**src/rtl/fp_pkg.sv**
```systemverilog
// Shared constants, helpers and stage-record pieces for the pipelined FP add/sub unit.
// Helpers take the format widths as arguments so one package serves half, single and double.
package fp_pkg;

    localparam int EXP_W_SP  = 8;
    localparam int MAN_W_SP  = 23;
    localparam int TAG_W_DEF = 5;

    localparam int FLAG_W         = 3;
    localparam int FLAG_INVALID   = 2;
    localparam int FLAG_OVERFLOW  = 1;
    localparam int FLAG_UNDERFLOW = 0;

    typedef logic [63:0] fp_word_t;

    typedef enum logic [1:0] {
        SPC_NONE = 2'd0,
        SPC_NAN  = 2'd1,
        SPC_INF  = 2'd2
    } spc_e;

    typedef struct packed {
        spc_e kind;
        logic sign;
    } spc_t;

    function automatic int f_width(input int exp_w, input int man_w);
        return 1 + exp_w + man_w;
    endfunction

    function automatic int f_bias(input int exp_w);
        return (1 << (exp_w - 1)) - 1;
    endfunction

    function automatic fp_word_t f_exp_ones(input int exp_w);
        return (64'd1 << exp_w) - 64'd1;
    endfunction

    function automatic fp_word_t f_qnan(input int exp_w, input int man_w);
        return (f_exp_ones(exp_w) << man_w) | (64'd1 << (man_w - 1));
    endfunction

    function automatic logic f_sign(input fp_word_t x, input int exp_w, input int man_w);
        return x[exp_w + man_w];
    endfunction

    function automatic fp_word_t f_exp(input fp_word_t x, input int exp_w, input int man_w);
        return (x >> man_w) & f_exp_ones(exp_w);
    endfunction

    function automatic fp_word_t f_man(input fp_word_t x, input int man_w);
        return x & ((64'd1 << man_w) - 64'd1);
    endfunction

endpackage

```
**src/rtl/fp_addsub_pipe_if.sv**
```systemverilog
// Operand/result handshake bundle of the FP add/sub pipeline.
// master is the issuing/consuming side, slave is the arithmetic unit.
interface fp_addsub_pipe_if
    import fp_pkg::*;
#(
    parameter int EXP_W = 8,
    parameter int MAN_W = 23,
    parameter int TAG_W = 5
);
    localparam int W = 1 + EXP_W + MAN_W;

    logic              in_valid;
    logic              in_ready;
    logic [W-1:0]      in_a;
    logic [W-1:0]      in_b;
    logic              in_sub;
    logic [TAG_W-1:0]  in_tag;
    logic              out_valid;
    logic              out_ready;
    logic [W-1:0]      out_result;
    logic [TAG_W-1:0]  out_tag;
    logic [FLAG_W-1:0] out_flags;

    modport master (
        output in_valid, in_a, in_b, in_sub, in_tag, out_ready,
        input  in_ready, out_valid, out_result, out_tag, out_flags
    );

    modport slave (
        input  in_valid, in_a, in_b, in_sub, in_tag, out_ready,
        output in_ready, out_valid, out_result, out_tag, out_flags
    );
endinterface

```
**src/rtl/fp_lzc.sv**
```systemverilog
// Leading-zero counter; an all-zero input reports WIDTH.
module fp_lzc #(
    parameter int WIDTH = 28,
    parameter int CNT_W = $clog2(WIDTH + 1)
) (
    input  logic [WIDTH-1:0] value,
    output logic [CNT_W-1:0] count
);
    // Scan upward so the most significant set bit is the last writer
    always_comb begin
        count = CNT_W'(WIDTH);
        for (int i = 0; i < WIDTH; i++) begin
            count = value[i] ? CNT_W'(WIDTH - 1 - i) : count;
        end
    end
endmodule

```
**src/rtl/fp_addsub_pipe.sv**
```systemverilog
// Three-stage flush-to-zero FP add/subtract: align, add, normalise/round.
// All stages advance together whenever the output slot is empty or being drained.
module fp_addsub_pipe
    import fp_pkg::*;
#(
    parameter int EXP_W = EXP_W_SP,
    parameter int MAN_W = MAN_W_SP,
    parameter int TAG_W = TAG_W_DEF
) (
    input logic             clk,
    input logic             rst,
    fp_addsub_pipe_if.slave bus
);
    localparam int W     = f_width(EXP_W, MAN_W);
    localparam int SIG_W = MAN_W + 4;   // hidden, mantissa, guard, round, sticky
    localparam int SUM_W = MAN_W + 5;
    localparam int CNT_W = $clog2(SUM_W + 1);
    localparam int XE_W  = EXP_W + 2;   // signed exponent with headroom both ways
    localparam logic [EXP_W-1:0]       EXP_ONES = EXP_W'(f_exp_ones(EXP_W));
    localparam logic [W-1:0]           QNAN     = W'(f_qnan(EXP_W, MAN_W));
    localparam logic signed [XE_W-1:0] X_ONE    = XE_W'(1);

    typedef struct packed {
        logic             valid;
        spc_t             spc;
        logic             sign;
        logic [EXP_W-1:0] exp;
        logic [MAN_W:0]   sig_big;
        logic [SIG_W-1:0] sig_small;
        logic             eff_sub;
        logic [TAG_W-1:0] tag;
    } s1_t;

    typedef struct packed {
        logic             valid;
        spc_t             spc;
        logic             sign;
        logic [EXP_W-1:0] exp;
        logic [SUM_W-1:0] sum;
        logic [TAG_W-1:0] tag;
    } s2_t;

    logic adv_s;
    logic a_sign_s, b_sign_s, a_nan_s, b_nan_s, a_inf_s, b_inf_s, swap_s;
    logic [EXP_W-1:0] a_exp_s, b_exp_s, diff_s;
    logic [MAN_W-1:0] a_man_s, b_man_s;
    logic [EXP_W+MAN_W-1:0] a_key_s, b_key_s;
    logic [SIG_W-1:0] small_ext_s, small_sh_s, lost_s, norm_s;
    logic [SUM_W-1:0] sum_s;
    logic [CNT_W-1:0] lz_s;
    logic [MAN_W+1:0] mant_r_s;
    logic [MAN_W-1:0] man_out_s;
    logic signed [XE_W-1:0] exp_in_s, lz_x_s, exp_n_s, exp_r_s;
    logic round_up_s;
    logic [W-1:0] res_s;
    logic [FLAG_W-1:0] flags_s;
    s1_t s1_next_s, s1_r;
    s2_t s2_next_s, s2_r;
    logic out_valid_r;
    logic [W-1:0] out_result_r;
    logic [TAG_W-1:0] out_tag_r;
    logic [FLAG_W-1:0] out_flags_r;

    assign adv_s = !out_valid_r || bus.out_ready;

    assign a_sign_s = f_sign(64'(bus.in_a), EXP_W, MAN_W);
    assign b_sign_s = f_sign(64'(bus.in_b), EXP_W, MAN_W) ^ bus.in_sub;
    assign a_exp_s  = EXP_W'(f_exp(64'(bus.in_a), EXP_W, MAN_W));
    assign b_exp_s  = EXP_W'(f_exp(64'(bus.in_b), EXP_W, MAN_W));
    assign a_man_s  = MAN_W'(f_man(64'(bus.in_a), MAN_W));
    assign b_man_s  = MAN_W'(f_man(64'(bus.in_b), MAN_W));
    assign a_nan_s  = (a_exp_s == EXP_ONES) && (a_man_s != '0);
    assign b_nan_s  = (b_exp_s == EXP_ONES) && (b_man_s != '0);
    assign a_inf_s  = (a_exp_s == EXP_ONES) && (a_man_s == '0);
    assign b_inf_s  = (b_exp_s == EXP_ONES) && (b_man_s == '0);
    // Denormals compare as zero so the flushed operand is always the smaller one
    assign a_key_s  = (a_exp_s == '0) ? '0 : {a_exp_s, a_man_s};
    assign b_key_s  = (b_exp_s == '0) ? '0 : {b_exp_s, b_man_s};
    assign swap_s   = b_key_s > a_key_s;

    // Stage 1: classify specials, order by magnitude, align the smaller significand
    always_comb begin
        s1_next_s         = '0;
        s1_next_s.valid   = bus.in_valid;
        s1_next_s.tag     = bus.in_tag;
        s1_next_s.eff_sub = a_sign_s ^ b_sign_s;
        lost_s            = '0;
        if (swap_s) begin
            s1_next_s.sign    = b_sign_s;
            s1_next_s.exp     = b_exp_s;
            s1_next_s.sig_big = {1'b1, b_man_s};
            small_ext_s       = (a_exp_s == '0) ? '0 : {1'b1, a_man_s, 3'b000};
            diff_s            = b_exp_s - a_exp_s;
        end else begin
            s1_next_s.sign    = a_sign_s;
            s1_next_s.exp     = a_exp_s;
            s1_next_s.sig_big = (a_exp_s == '0) ? '0 : {1'b1, a_man_s};
            small_ext_s       = (b_exp_s == '0) ? '0 : {1'b1, b_man_s, 3'b000};
            diff_s            = a_exp_s - b_exp_s;
        end
        if (int'(diff_s) >= MAN_W + 3) begin
            small_sh_s = {{(SIG_W-1){1'b0}}, |small_ext_s};
        end else begin
            lost_s        = small_ext_s & ~({SIG_W{1'b1}} << diff_s);
            small_sh_s    = small_ext_s >> diff_s;
            small_sh_s[0] = small_sh_s[0] | (|lost_s);
        end
        s1_next_s.sig_small = small_sh_s;
        if (a_nan_s || b_nan_s || (a_inf_s && b_inf_s && (a_sign_s != b_sign_s))) begin
            s1_next_s.spc.kind = SPC_NAN;
            s1_next_s.spc.sign = 1'b0;
        end else if (a_inf_s) begin
            s1_next_s.spc.kind = SPC_INF;
            s1_next_s.spc.sign = a_sign_s;
        end else if (b_inf_s) begin
            s1_next_s.spc.kind = SPC_INF;
            s1_next_s.spc.sign = b_sign_s;
        end else begin
            s1_next_s.spc.kind = SPC_NONE;
            s1_next_s.spc.sign = 1'b0;
        end
    end

    // Stage 2: magnitude add or subtract; |big| >= |small| so the result is non-negative
    always_comb begin
        if (s1_r.eff_sub) begin
            sum_s = {1'b0, s1_r.sig_big, 3'b000} - {1'b0, s1_r.sig_small};
        end else begin
            sum_s = {1'b0, s1_r.sig_big, 3'b000} + {1'b0, s1_r.sig_small};
        end
        s2_next_s       = '0;
        s2_next_s.valid = s1_r.valid;
        s2_next_s.spc   = s1_r.spc;
        s2_next_s.exp   = s1_r.exp;
        s2_next_s.tag   = s1_r.tag;
        s2_next_s.sum   = sum_s;
        s2_next_s.sign  = (s1_r.eff_sub && (sum_s == '0)) ? 1'b0 : s1_r.sign;
    end

    fp_lzc #(.WIDTH(SUM_W), .CNT_W(CNT_W)) u_lzc (
        .value (s2_r.sum),
        .count (lz_s)
    );

    assign exp_in_s = $signed({2'b00, s2_r.exp});
    assign lz_x_s   = $signed(XE_W'(lz_s));

    // Stage 3: normalise, round to nearest even, then apply special-case overrides
    always_comb begin
        if (s2_r.sum[SUM_W-1]) begin
            norm_s  = {s2_r.sum[SUM_W-1:2], s2_r.sum[1] | s2_r.sum[0]};
            exp_n_s = exp_in_s + X_ONE;
        end else begin
            norm_s  = SIG_W'(s2_r.sum << (lz_s - CNT_W'(1)));
            exp_n_s = exp_in_s - lz_x_s + X_ONE;
        end
        round_up_s = norm_s[2] & (norm_s[1] | norm_s[0] | norm_s[3]);
        mant_r_s   = {1'b0, norm_s[SIG_W-1:3]} + (MAN_W+2)'(round_up_s);
        if (mant_r_s[MAN_W+1]) begin
            exp_r_s   = exp_n_s + X_ONE;
            man_out_s = mant_r_s[MAN_W:1];
        end else begin
            exp_r_s   = exp_n_s;
            man_out_s = mant_r_s[MAN_W-1:0];
        end
        flags_s = '0;
        res_s   = {s2_r.sign, exp_r_s[EXP_W-1:0], man_out_s};
        case (s2_r.spc.kind)
            SPC_NAN: begin
                res_s                 = QNAN;
                flags_s[FLAG_INVALID] = 1'b1;
            end
            SPC_INF: begin
                res_s = {s2_r.spc.sign, EXP_ONES, {MAN_W{1'b0}}};
            end
            default: begin
                if (s2_r.sum == '0) begin
                    res_s = {s2_r.sign, {(W-1){1'b0}}};
                end else if (exp_n_s <= $signed(XE_W'(0))) begin
                    res_s                   = {s2_r.sign, {(W-1){1'b0}}};
                    flags_s[FLAG_UNDERFLOW] = 1'b1;
                end else if (exp_r_s >= $signed({2'b00, EXP_ONES})) begin
                    res_s                  = {s2_r.sign, EXP_ONES, {MAN_W{1'b0}}};
                    flags_s[FLAG_OVERFLOW] = 1'b1;
                end else begin
                    res_s = {s2_r.sign, exp_r_s[EXP_W-1:0], man_out_s};
                end
            end
        endcase
    end

    // Stage registers and output slot; nothing moves while a result waits unaccepted
    always_ff @(posedge clk) begin
        if (rst) begin
            s1_r         <= '0;
            s2_r         <= '0;
            out_valid_r  <= 1'b0;
            out_result_r <= '0;
            out_tag_r    <= '0;
            out_flags_r  <= '0;
        end else if (adv_s) begin
            s1_r         <= s1_next_s;
            s2_r         <= s2_next_s;
            out_valid_r  <= s2_r.valid;
            out_result_r <= res_s;
            out_tag_r    <= s2_r.tag;
            out_flags_r  <= flags_s;
        end
    end

    assign bus.in_ready   = adv_s;
    assign bus.out_valid  = out_valid_r;
    assign bus.out_result = out_result_r;
    assign bus.out_tag    = out_tag_r;
    assign bus.out_flags  = out_flags_r;
endmodule
```
**src/flat_wrapper.sv**
```systemverilog
// flat-port wrapper written by rule: the top's interface ports become plain ports
module fp_addsub_pipe_flat import fp_pkg::*;
#(
    parameter int EXP_W = EXP_W_SP,
    parameter int MAN_W = MAN_W_SP,
    parameter int TAG_W = TAG_W_DEF
)
  (clk, rst, bus_in_valid, bus_in_a, bus_in_b, bus_in_sub, bus_in_tag, bus_out_ready, bus_in_ready, bus_out_valid, bus_out_result, bus_out_tag, bus_out_flags);
  fp_addsub_pipe_if #(.EXP_W(EXP_W), .MAN_W(MAN_W), .TAG_W(TAG_W)) bus_i ();
  input logic clk;
  input logic rst;
  input wire logic [$bits(bus_i.in_valid)-1:0] bus_in_valid;
  input wire logic [$bits(bus_i.in_a)-1:0] bus_in_a;
  input wire logic [$bits(bus_i.in_b)-1:0] bus_in_b;
  input wire logic [$bits(bus_i.in_sub)-1:0] bus_in_sub;
  input wire logic [$bits(bus_i.in_tag)-1:0] bus_in_tag;
  input wire logic [$bits(bus_i.out_ready)-1:0] bus_out_ready;
  output wire logic [$bits(bus_i.in_ready)-1:0] bus_in_ready;
  output wire logic [$bits(bus_i.out_valid)-1:0] bus_out_valid;
  output wire logic [$bits(bus_i.out_result)-1:0] bus_out_result;
  output wire logic [$bits(bus_i.out_tag)-1:0] bus_out_tag;
  output wire logic [$bits(bus_i.out_flags)-1:0] bus_out_flags;
  assign bus_i.in_valid = bus_in_valid;
  assign bus_i.in_a = bus_in_a;
  assign bus_i.in_b = bus_in_b;
  assign bus_i.in_sub = bus_in_sub;
  assign bus_i.in_tag = bus_in_tag;
  assign bus_i.out_ready = bus_out_ready;
  assign bus_in_ready = bus_i.in_ready;
  assign bus_out_valid = bus_i.out_valid;
  assign bus_out_result = bus_i.out_result;
  assign bus_out_tag = bus_i.out_tag;
  assign bus_out_flags = bus_i.out_flags;
  fp_addsub_pipe #(.EXP_W(EXP_W), .MAN_W(MAN_W), .TAG_W(TAG_W)) u_core (.clk(clk), .rst(rst), .bus(bus_i));
endmodule
```
**config.mk**
```make
export PLATFORM = ihp-sg13g2
export DESIGN_NAME = fp_addsub_pipe_flat
export DESIGN_NICKNAME = d
export VERILOG_FILES = /design/src/rtl/fp_pkg.sv /design/src/rtl/fp_addsub_pipe_if.sv /design/src/rtl/fp_lzc.sv /design/src/rtl/fp_addsub_pipe.sv /design/src/flat_wrapper.sv
export SDC_FILE = /design/constraint.sdc
export NUM_CORES = 1
export LEC_CHECK = 0
export ABC_AREA = 1
export BUFFER_PORTS_ARGS = -buffer_cell sg13g2_buf_2
export CORE_MARGIN = 20
export CORE_UTILIZATION = 60
export DETAILED_ROUTE_END_ITERATION = 8
export PLACE_DENSITY = 0.81
export SYNTH_ARGS = -nofsm -noshare
export SYNTH_HDL_FRONTEND = slang
export SYNTH_SLANG_ARGS = --single-unit
```
**constraint.sdc**
```tcl
create_clock -name clk -period 7.25 [get_ports clk]
set_clock_uncertainty 0.15 [all_clocks]
set_input_delay 0.3625 -clock clk [delete_from_list [all_inputs] [get_ports clk]]
set_output_delay 0.3625 -clock clk [all_outputs]
set_load 0.05 [all_outputs]
```
==> results of run 1 <==
[logic make-up (layout without fill, tap and decap cells)]
logic type	after synthesis	count (layout)
compound gates	666	666
mux	9	9
buf+inv	506	653
xor+xnor	69	69
other cells	1	157
simple gates	902	902
flops	157	157
[layer usage]
metal   up-vias  part of all wire, %  wire (microns)  GRT usage, %
Metal1     8118                    -               -             -
Metal2     7385                   49           30200          32.7
Metal3      751                   42           26200          19.8
Metal4       24                  8.5            5280          1.02
Metal5        -                 0.28             171             0
[layout by cell type, fill, tap and decap left out, types with 31 or more instances in the layout]
cell type / n
buf_2: 115
tiehi: 157
nand2b_1: 46
a221oi_1: 46
nand2_2: 50
buf_8: 33
dfrbpq_1: 157
xnor2_1: 38
nor2_1: 236
nand2_1: 331
xor2_1: 31
a21oi_1: 238
a22oi_1: 47
inv_1: 299
o21ai_1: 292
nand3_1: 93
buf_1: 166
[registers in the layout, indices dropped and copies added (netlist names)]
register,count
u_core.s2_r,38
u_core.bus.out_result,32
u_core.bus.out_flags,3
u_core.bus.out_tag,5
u_core.bus.out_valid,1
u_core.exp_in_s,8
u_core.s1_r,70
[final timing paths]
kind | startpoint | to | cells after the start
hold / removal | bus_in_b[28] | u_core.s1_r[62] | 3
setup / recovery | u_core.s2_r[6] | u_core.bus.out_result[16] | 55
setup reg to reg | u_core.s2_r[6] | u_core.bus.out_result[16] | 55
hold reg to reg | u_core.bus.out_tag[1] | u_core.bus.out_tag[1] | 2
[power by group through the flow]
stage | clock network (mW) | registers [mW] | logic, mW
finish | 0.960 | 1.43 | 1.87
detailed placement | 0 | 1.44 | 1.82
CTS | 0.967 | 1.43 | 1.83
floorplan | 0 | 1.51 | 1.42
global placement | 0 | 1.44 | 1.78
global route | 1.01 | 1.44 | 2.05
[cell type report]
type                       instances  area [sq um]  area share, %
multi-input combinational       1646         15200           51.2
inverter                         314          1770           5.97
tie                              157          1140           3.84
clock inverter                     3          16.3         0.0551
sequential                       157          7690           25.9
timing repair buffer             287          2350           7.91
clock buffer                      49          1500           5.07
[per-stage QoR]
step / total power [mW] / hold slack (ps)
floorplan: 2.93 / 118
global placement: 3.22 / 126
detailed placement: 3.25 / 134
CTS: 4.23 / 3.92
global route: 4.50 / 3.58
finish: 4.26 / 43.2
[tightest hold or removal path, cell delays in order]
cell and delay (ps):
buf_2 70, nand2_1 40, a21oi_1 60
==> summary.txt, run 1 <==
Placement
  – DP Worst Slack: 1480 ps
  – DP Cell Count: 2,555
  – Area after DPL: 28,000 sq um
  – Hpwl dp: 51.0 mm
  – # port buffers: 115
  – Final Wtd Congestion: 0.559

Clock tree
  – CTS sink count: 157
  – Clock buffer depth: 3
  – Worst-Skew Late Latency: 370 ps
  – CTS Buf Count: 49
  – Hold buffer count at CTS: 2
  – H-Tree Depth: 5
  – Post-CTS setup buffer count: 0
  – Clock root cell: buf_8
  – CTS clk-pin slew, worst paths: 30 ps
  – CTS tree: done
  – Cts repair resizes: 0

Synthesis
  – XOR/XNOR Fraction of Synth Area: 3.76%
  – Syn Std Cell Area: 26,700 sq um
  – Post-Syn Instances: 2,310
  – Main flop type after synthesis: dfrbpq_1
  – Sequential share of the synthesized area: 28.8%
  – Post-synthesis mux area share: 0.612%
  – Top-count cell post-synth: nand2_1
  – YS warnings: 1
  – Top cell type's share of synthesized area: 28.8%
  – Seq cells post-synth: 157
  – Synth area leaders: dfrbpq_1 29%, o21ai_1 9.9%, nand2_1 9.0%, a21oi_1 8.1%, nor2_1 6.4%
  – Biggest area consumer among synthesized cells: dfrbpq_1
  – Simple-gate portion of the synthesized area: 27.9%
  – Mean post-synth cell area: 11.5 sq um
  – Combinational family with the most area after synthesis: simple AND/OR/NAND/NOR gates
  – Distinct cell type count after synthesis: 40
  – Post-synthesis compound-gate area fraction: 24.7%
  – Synth top cells by count: 331 x nand2_1, 296 x inv_1, 292 x o21ai_1

STA
  – Final cycle utilization of the critical path: 82.7%
  – Final setup fails: 0
  – Hold Vio Cnt, Final: 0
  – Min cycle time layout: 5990 ps
  – Worst Max-Slew Pin Slew: 493 ps
  – Setup ws final: 1260 ps
  – Slew Viols, Final: 0
  – F_max: 167 MHz
  – Final setup TNS: 0 ps
  – RSZ-0062 raised after global routing: false
  – Slew HR: 80.3%
  – Pins over their fanout limit: 1

Pwr
  – P_leak: 1010 nW
  – Peak VDD IR: 4.02 mV
  – Internal power: 2.65 mW
  – Sw Share: 37.7%
  – Clock network power share: 22.6%
  – Sequential Power Share: 33.6%
  – Pwr/cell area: 144 nW/um^2
  – Gate power share: 43.9%
  – Switch Pwr: 1.61 mW

Die
  – Initial core utilization: 61.0%
  – Die width: 251 microns
  – # rows: 55
  – DIE AREA: 62,900 sq um
  – Ports: 116
  – Core ar.: 43,700 sq um
  – Die Ht: 251 microns
  – Tap cells: 0

Finish
  – Final Non-Filler Cells: 2,613
  – Final net count: 2,686
  – Filler cells: 2,363
  – Design Area, Final: 29,700 sq um
  – Util after Layout: 67.9%
  – Layout cell share with drive strength beyond 1: 10.5%
  – Diode count: 0
  – Synth-to-layout area growth: 11.2%

Worst setup path
  – Worst Path Buf+Inv: 8
  – Slowest cell on the critical path: dfrbpq_1
  – Top cell family by delay on the critical path: simple AND/OR/NAND/NOR gates
  – Crit. End Element: flop
  – Data required time of the critical path: 7350 ps
  – Startpoint Class: flop
  – Max stage delay on crit path: 260 ps
  – Crit Path Category: flop to flop
  – Reg2reg setup slack: 1260 ps
  – CP arrival: 6090 ps
  – CP max FO: 8
  – Top cell by count, worst path: nand2_2

Detailed routing
  – WL final: 61.8 mm
  – DR DRC count: 0
  – Drt pass-1 iters: 5
  – Post-route ant nets: 0
  – WL/cell: 23.7 microns
  – Initial drt markers: 1,402
  – Avg Vias per Cell: 6.23
  – Via count: 16,300

Min path
  – Worst hold path type: input pin to flop

Global routing
  – First-pass GRT wire length: 97.7 mm
  – Initial antenna violation count: 0
  – Vias in the first global route: 15,700
  – GRT overflow: 0
  – Largest net degree at the start of global routing: 17
  – GRT Total Usage: 13.0%

Job
  – Max_cap viols: 0

Run status
  – Failing checks: fanout limit
  – Status: complete, but fails checks
Power figures use the tool's default switching activity.
==> run 2: changes to the inputs <==
--- a/config.mk
+++ b/config.mk
@@ -5,12 +5,12 @@
 export SDC_FILE = /design/constraint.sdc
 export NUM_CORES = 1
 export LEC_CHECK = 0
-export ABC_AREA = 1
+export ABC_AREA = 0
 export BUFFER_PORTS_ARGS = -buffer_cell sg13g2_buf_2
 export CORE_MARGIN = 20
 export CORE_UTILIZATION = 60
 export DETAILED_ROUTE_END_ITERATION = 8
-export PLACE_DENSITY = 0.81
+export PLACE_DENSITY = 0.8
 export SYNTH_ARGS = -nofsm -noshare
 export SYNTH_HDL_FRONTEND = slang
 export SYNTH_SLANG_ARGS = --single-unit
==> constraint.sdc (replaced) <==
create_clock -name clk -period 5.9 [get_ports clk]
set_clock_uncertainty 0.15 [all_clocks]
set_input_delay 0.295 -clock clk [delete_from_list [all_inputs] [get_ports clk]]
set_output_delay 0.295 -clock clk [all_outputs]
set_load 0.05 [all_outputs]
==> summary.txt, run 2 <==
Run status
  – Status: complete, but fails checks
  – Failing checks: fanout limit

Detailed routing
  – Metal3 wire len: 34.8 mm
  – DR DRC count: 0
  – Avg Vias per Cell: 7.07
  – Post-route ant nets: 0
  – Initial drt markers: 1,842
  – Routed length on Metal4: 9.40 mm
  – Via count: 20,700
  – WL/cell: 27.8 microns
  – Metal2 WL: 36.6 mm
  – WL final: 81.2 mm
  – Drt pass-1 iters: 5
  – Max layer used: Metal5

Pwr
  – Switch Pwr: 1.88 mW
  – Pwr/cell area: 147 nW/um^2
  – Sw Share: 36.9%
  – P_leak: 1280 nW
  – Gate power share: 43.5%
  – Clock network power share: 23.5%
  – Peak VDD IR: 3.82 mV
  – Sequential Power Share: 33.0%
  – Internal power: 3.22 mW

STA
  – Hold Vio Cnt, Final: 0
  – F_max: 190 MHz
  – Slew HR: 74.6%
  – Min cycle time layout: 5250 ps
  – Slew Viols, Final: 0
  – Setup ws final: 646 ps
  – RSZ-0062 raised after global routing: false
  – Final setup TNS: 0 ps
  – Worst Max-Slew Pin Slew: 636 ps
  – Final cycle utilization of the critical path: 89.1%
  – Pins over their fanout limit: 1
  – Final setup fails: 0

Clock tree
  – CTS clk-pin slew, worst paths: 30 ps
  – CTS sink count: 157
  – Clock buffer depth: 3
  – CTS tree: done
  – H-Tree Depth: 5
  – Cts repair resizes: 0
  – Clock root cell: buf_8
  – CTS Buf Count: 49
  – Worst-Skew Late Latency: 370 ps

Synthesis
  – Mean post-synth cell area: 11.9 sq um
  – Synth top cells by count: 331 x nor2_1, 326 x nand2_1, 270 x buf_1
  – Main flop type after synthesis: dfrbpq_1
  – Post-Syn Instances: 2,742
  – Distinct cell type count after synthesis: 37
  – Seq cells post-synth: 157
  – Syn Std Cell Area: 32,500 sq um
  – Biggest area consumer among synthesized cells: dfrbpq_1
  – Top cell type's share of synthesized area: 23.7%
  – YS warnings: 1
  – Top-count cell post-synth: nor2_1
  – Synth area leaders: dfrbpq_1 24%, nor2_1 7.4%, nand2_1 7.3%, a21oi_1 7.1%, o21ai_1 6.4%
  – Sequential share of the synthesized area: 23.7%

Global routing
  – First-pass GRT wire length: 127 mm
  – GRT Total Usage: 14.1%
  – GRT overflow: 0
  – Initial antenna violation count: 0
  – Vias in the first global route: 19,400
  – Largest net degree at the start of global routing: 17

Finish
  – Util after Layout: 65.8%
  – Multi-input logic area: 21,000 sq um
  – Most flop-heavy register: u_core.s1_r
  – Filler cells: 2,859
  – Synth-to-layout area growth: 6.67%
  – Final net count: 2,996
  – Most frequent cells in the layout: 331 x nor2_1, 326 x nand2_1, 256 x a21oi_1
  – Max FFs per register: 70
  – Register area: 7690 sq um
  – Diode count: 0
  – Final Non-Filler Cells: 2,923
  – Layout cell share with drive strength beyond 1: 6.23%
  – Commonest non-fill, non-tap cell in the layout: nor2_1

Die
  – Initial core utilization: 61.7%
  – DIE AREA: 74,400 sq um
  – Ports: 116
  – Die width: 273 microns
  – # rows: 60
  – Die Ht: 273 microns
  – Tap cells: 0
  – Core ar.: 52,700 sq um

Worst setup path
  – Crit Path Category: flop to flop
  – CP max FO: 8
  – FF-to-FF Start: u_core.s2_r[24]
  – CP arrival: 5350 ps
  – R2R depth: 22
  – RR Endpoint: u_core.bus.out_result[13]
  – Data required time of the critical path: 6000 ps
  – Reg2reg setup slack: 650 ps
  – Startpoint Class: flop
  – Crit. End Element: flop

Min path
  – Worst hold path type: input pin to flop
  – Worst Min Path Start: bus_in_b[26]
  – Hold path endpoint: u_core.s1_r[60]
  – Hold path cells: 3

Placement
  – Hpwl dp: 65.3 mm
  – Final Wtd Congestion: 0.606
  – DP Worst Slack: 903 ps
  – DP Cell Count: 2,865
  – # port buffers: 115

Job
  – Max_cap viols: 0
[run 2: metal layers]
layer   track usage, %  up-vias
Metal4            1.96       60
Metal5          0.0606        -
Metal2            34.3     9473
Metal1               -     9746
Metal3            21.4     1392
[run 2: cell type report]
cell class / instances / share of cell area (%)
clock buffers: 49 / 4.34
clock inverters: 3 / 0.0471
inverters: 99 / 1.56
multi-input cells: 2118 / 60.7
flip-flops and latches: 157 / 22.2
tie cells: 157 / 3.29
repair buffers: 340 / 7.88
[run 2: how the worst max path moves through the flow]
stage	start	end	slack (ps)	cells past startpoint
final	u_core.s2_r[24]	u_core.bus.out_result[13]	650	22
after global routing	u_core.s2_r[24]	u_core.bus.out_result[14]	320	22
after CTS	u_core.s2_r[24]	u_core.bus.out_result[15]	910	22
after detailed placement	u_core.s2_r[24]	u_core.bus.out_result[15]	900	22
after global placement	u_core.s2_r[20]	u_core.bus.out_result[13]	1040	22
after floorplan	u_core.s2_r[7]	u_core.bus.out_result[4]	2400	29
[run 2: power by group through the flow]
stage,Combinational [mW],Clock [mW],Sequential (mW)
4_1_cts,2.15,1.20,1.68
6_report,2.22,1.20,1.69
3_5_place_dp,2.13,0,1.70
2_1_floorplan,1.68,0,1.75
3_3_place_gp,2.08,0,1.69
5_1_grt,2.38,1.25,1.70
[run 2: metrics by stage]
stage               instance area (sq um)  power [mW]  hold slack [ps]
detailed placement                  33100        3.83              127
global placement                    33100        3.78              123
global route                        34700        5.33             32.0
finish                              34700        5.10             62.9
floorplan                           33600        3.42              120
CTS                                 34700        5.03             25.2
[run 2: kinds of logic after synthesis]
kind of cell,synth area share (%)
buf+inv,11.6
compound gates,21.7
other cells,0.0223
simple gates,32.6
xor+xnor,3.80
mux,6.61
flops,23.7
[run 2: worst max-delay path, stage by stage, from the launching register on]
cell,delay (ps)
dfrbpq_1,220
buf_1,200
nor2b_1,150
o21ai_1,90
nand4_1,100
a21o_1,100
nand4_1,460
a221oi_1,470
a22oi_1,240
nor2b_1,340
a22oi_1,160
a221oi_1,390
and4_1,280
nand4_1,120
buf_1,180
or4_1,280
nor4_2,230
o21ai_1,160
mux2_1,170
a21oi_2,140
buf_1,190
buf_1,200
o21ai_1,100
[run 2: repair_timing]
action,in CTS,in global routing
endpoints found under the hold margin,6,0
hold buffers,6,0
setup buffers,0,0
==> run 3: changes to the inputs <==
--- a/config.mk
+++ b/config.mk
@@ -8,9 +8,10 @@
 export ABC_AREA = 0
 export BUFFER_PORTS_ARGS = -buffer_cell sg13g2_buf_2
 export CORE_MARGIN = 20
-export CORE_UTILIZATION = 60
+export CORE_UTILIZATION = 30
 export DETAILED_ROUTE_END_ITERATION = 8
-export PLACE_DENSITY = 0.8
+export PLACE_DENSITY = 0.46
 export SYNTH_ARGS = -nofsm -noshare
 export SYNTH_HDL_FRONTEND = slang
+export SYNTH_HIERARCHICAL = 1
 export SYNTH_SLANG_ARGS = --single-unit
==> summary.txt, run 3 <==
Synthesis
  – Top cell type's share of synthesized area: 25.9%
  – Mean post-synth cell area: 12.5 sq um
  – Biggest area consumer among synthesized cells: dfrbpq_1
  – Synth top cells by count: 286 x nor2_1, 265 x nand2_1, 235 x buf_1
  – Post-Syn Instances: 2,384
  – Synth area leaders: dfrbpq_1 26%, o21ai_1 7.1%, nor2_1 7.0%, nand2_1 6.5%, mux2_1 5.9%
  – Distinct cell type count after synthesis: 39
  – Top-count cell post-synth: nor2_1
  – Sequential share of the synthesized area: 25.9%
  – YS warnings: 5
  – Seq cells post-synth: 157
  – Main flop type after synthesis: dfrbpq_1
  – Syn Std Cell Area: 29,700 sq um

Finish
  – Multi-input logic area: 18,800 sq um
  – Synth-to-layout area growth: 11.0%
  – Final net count: 2,673
  – Filler cells: 6,617
  – Register area: 7690 sq um
  – Diode count: 0
  – Layout cell share with drive strength beyond 1: 6.96%
  – Max FFs per register: 70
  – Commonest non-fill, non-tap cell in the layout: nor2_1
  – Most frequent cells in the layout: 286 x nor2_1, 265 x nand2_1, 231 x o21ai_1
  – Most flop-heavy register: u_core/s1_r
  – Final Non-Filler Cells: 2,600

Worst setup path
  – Slowest cell on the critical path: buf_1
  – Crit. End Element: flop
  – Startpoint Class: flop
  – Data required time of the critical path: 5910 ps
  – Crit Path Category: flop to flop
  – CP startpoint: u_core/s2_r[9]
  – Worst-path cell chain: buf_1 -> nor4_1 -> a221oi_1 -> nor4_1 -> nor3_1 -> buf_1 -> buf_1 -> mux4_1 -> a22oi_1 -> mux2_1 -> o21ai_1 -> inv_1 -> nor4_2 -> nand4_1 -> nor4_2 -> nand4_1 -> nor4_2 -> nand4_1 -> nor2_2 -> nand3b_1 -> xnor2_1 -> a221oi_1
  – CP arrival: 5060 ps
  – FF-to-FF Start: u_core/s2_r[9]
  – Max stage delay on crit path: 380 ps
  – CP max FO: 8

Global routing
  – GRT Total Usage: 8.06%
  – Largest net degree at the start of global routing: 17
  – Vias in the first global route: 17,300
  – First-pass GRT wire length: 120 mm
  – GRT overflow: 0
  – Initial antenna violation count: 0

Pwr
  – Switch Pwr: 1.80 mW
  – Gate power share: 39.1%
  – Peak VDD IR: 6.36 mV
  – Pwr/cell area: 168 nW/um^2
  – Clock network power share: 29.9%
  – Sw Share: 32.5%
  – P_leak: 4140 nW
  – Sequential Power Share: 31.0%
  – Internal power: 3.73 mW

STA
  – RSZ-0062 raised after global routing: false
  – Slew Viols, Final: 0
  – Slew HR: 76.7%
  – Min cycle time layout: 5050 ps
  – Final setup TNS: 0 ps
  – Worst Max-Slew Pin Slew: 585 ps
  – Worst hold margin: 44.3 ps
  – Hold Vio Cnt, Final: 0
  – Final cycle utilization of the critical path: 85.6%
  – Final setup fails: 0
  – F_max: 198 MHz
  – Pins over their fanout limit: 1

Placement
  – # port buffers: 115
  – Final Wtd Congestion: 0.541
  – DP Cell Count: 2,542
  – Hpwl dp: 65.2 mm

Detailed routing
  – Drt pass-1 iters: 5
  – Via count: 16,900
  – Metal3 wire len: 36.6 mm
  – WL/cell: 30.2 microns
  – WL final: 78.6 mm
  – Metal2 WL: 38.5 mm
  – DR DRC count: 0
  – Initial drt markers: 1,055
  – Avg Vias per Cell: 6.52
  – Post-route ant nets: 0
  – Routed length on Metal4: 3.42 mm

Clock tree
  – CTS sink count: 157
  – CTS clk-pin slew, worst paths: 20 ps
  – Clock root cell: buf_16
  – CTS Buf Count: 49
  – Clock buffer depth: 3
  – Cts repair resizes: 0
  – Worst-Skew Late Latency: 310 ps
  – CTS tree: done
  – H-Tree Depth: 5

Die
  – Die Ht: 355 microns
  – DIE AREA: 126,000 sq um
  – Core ar.: 97,500 sq um
  – Initial core utilization: 30.5%
  – Tap cells: 0
  – # rows: 82
  – Ports: 116
  – Die width: 355 microns

Run status
  – Failing checks: fanout limit
  – Status: complete, but fails checks

Min path
  – Worst Min Path Start: rst
  – Worst hold path type: input pin to flop

Job
  – Max_cap viols: 0
-- run 3: cell types whose count changed after synthesis, moves of 12 or more --
cell | previous run | this run
xnor2_1 | 55 | 69
buf_1 | 270 | 235
nand2b_1 | 73 | 57
nor2_1 | 331 | 286
nand3_1 | 90 | 52
buf_4 | 32 | 20
nand2_1 | 326 | 265
mux4_1 | 14 | 30
nand4_1 | 48 | 32
a21oi_1 | 256 | 189
a221oi_1 | 91 | 48
and2_1 | 72 | 53
-- run 3: power by group through the flow --
stage | clock, mW | combinational [mW] | sequential, mW
2_1_floorplan | 0 | 1.67 | 1.79
3_3_place_gp | 0 | 2.14 | 1.73
3_5_place_dp | 0 | 2.14 | 1.73
4_1_cts | 1.68 | 2.15 | 1.72
5_1_grt | 1.73 | 2.36 | 1.73
6_report | 1.65 | 2.16 | 1.72
-- run 3: through the flow --
step	total power [mW]	area, sq um	setup WS (ps)	utilization [%]
after floorplan	3.46	30900	2170	-
after global placement	3.86	30700	910	31.5
after CTS	5.55	33000	812	33.9
final	5.53	33000	850	33.9
after detailed placement	3.87	30700	823	31.5
after global routing	5.83	33000	303	33.9
-- run 3: routing by layer --
layer   global-route usage [%]  part of all wire (%)  up-vias
Metal5                  0.0188                 0.076        -
Metal1                       -                     -     8572
Metal2                    18.9                    49     7895
Metal4                   0.220                   4.3       14
Metal3                    13.6                    47      468
-- run 3: logic make-up (layout without fill, tap and decap cells) --
kind of cell | count (synthesis) | in the layout | synth area share (%)
multiplexers | 128 | 128 | 9.83
AO/OA/AOI/OAI | 576 | 576 | 19.3
flip-flops | 157 | 157 | 25.9
AND/OR/NAND/NOR | 1013 | 1013 | 29.1
buffers and inverters | 406 | 466 | 10.8
other | 1 | 157 | 0.0244
XOR/XNOR | 103 | 103 | 5.03
-- run 3: critical path, delay by kind of cell (launching register included) --
kind	cells	cell delay, ps
and+or+nand+nor	11	2370
xor gates and xnor gates	1	130
AOI/OAI and AO/OA	4	510
muxes	2	480
DFF	1	230
buffers and inverters	4	1010
-- run 3: layout make-up --
class / instances / share of cell area (%)
multi-input cells: 1820 / 57.0
flip-flops and latches: 157 / 23.3
repair buffers: 321 / 7.86
clock buffers: 49 / 6.74
tie cells: 157 / 3.45
inverters: 93 / 1.54
clock inverters: 3 / 0.0495
-- run 3: final timing paths --
kind | to | slack, ps | cells after the start
worst max-delay path | u_core/bus.out_result[29] | 850 | 22
worst min-delay path | u_core/bus.out_flags[1] | 40 | 2
worst max register to register | u_core/bus.out_result[29] | 850 | 22
worst min register to register | u_core/bus.out_result[3] | 130 | 2
-- run 3: timing repair --
action                                  CTS  global route
endpoints found under the setup margin    0             0
endpoints found under the hold margin     6             0
setup buffers                             0             0
hold buffers                              6             0
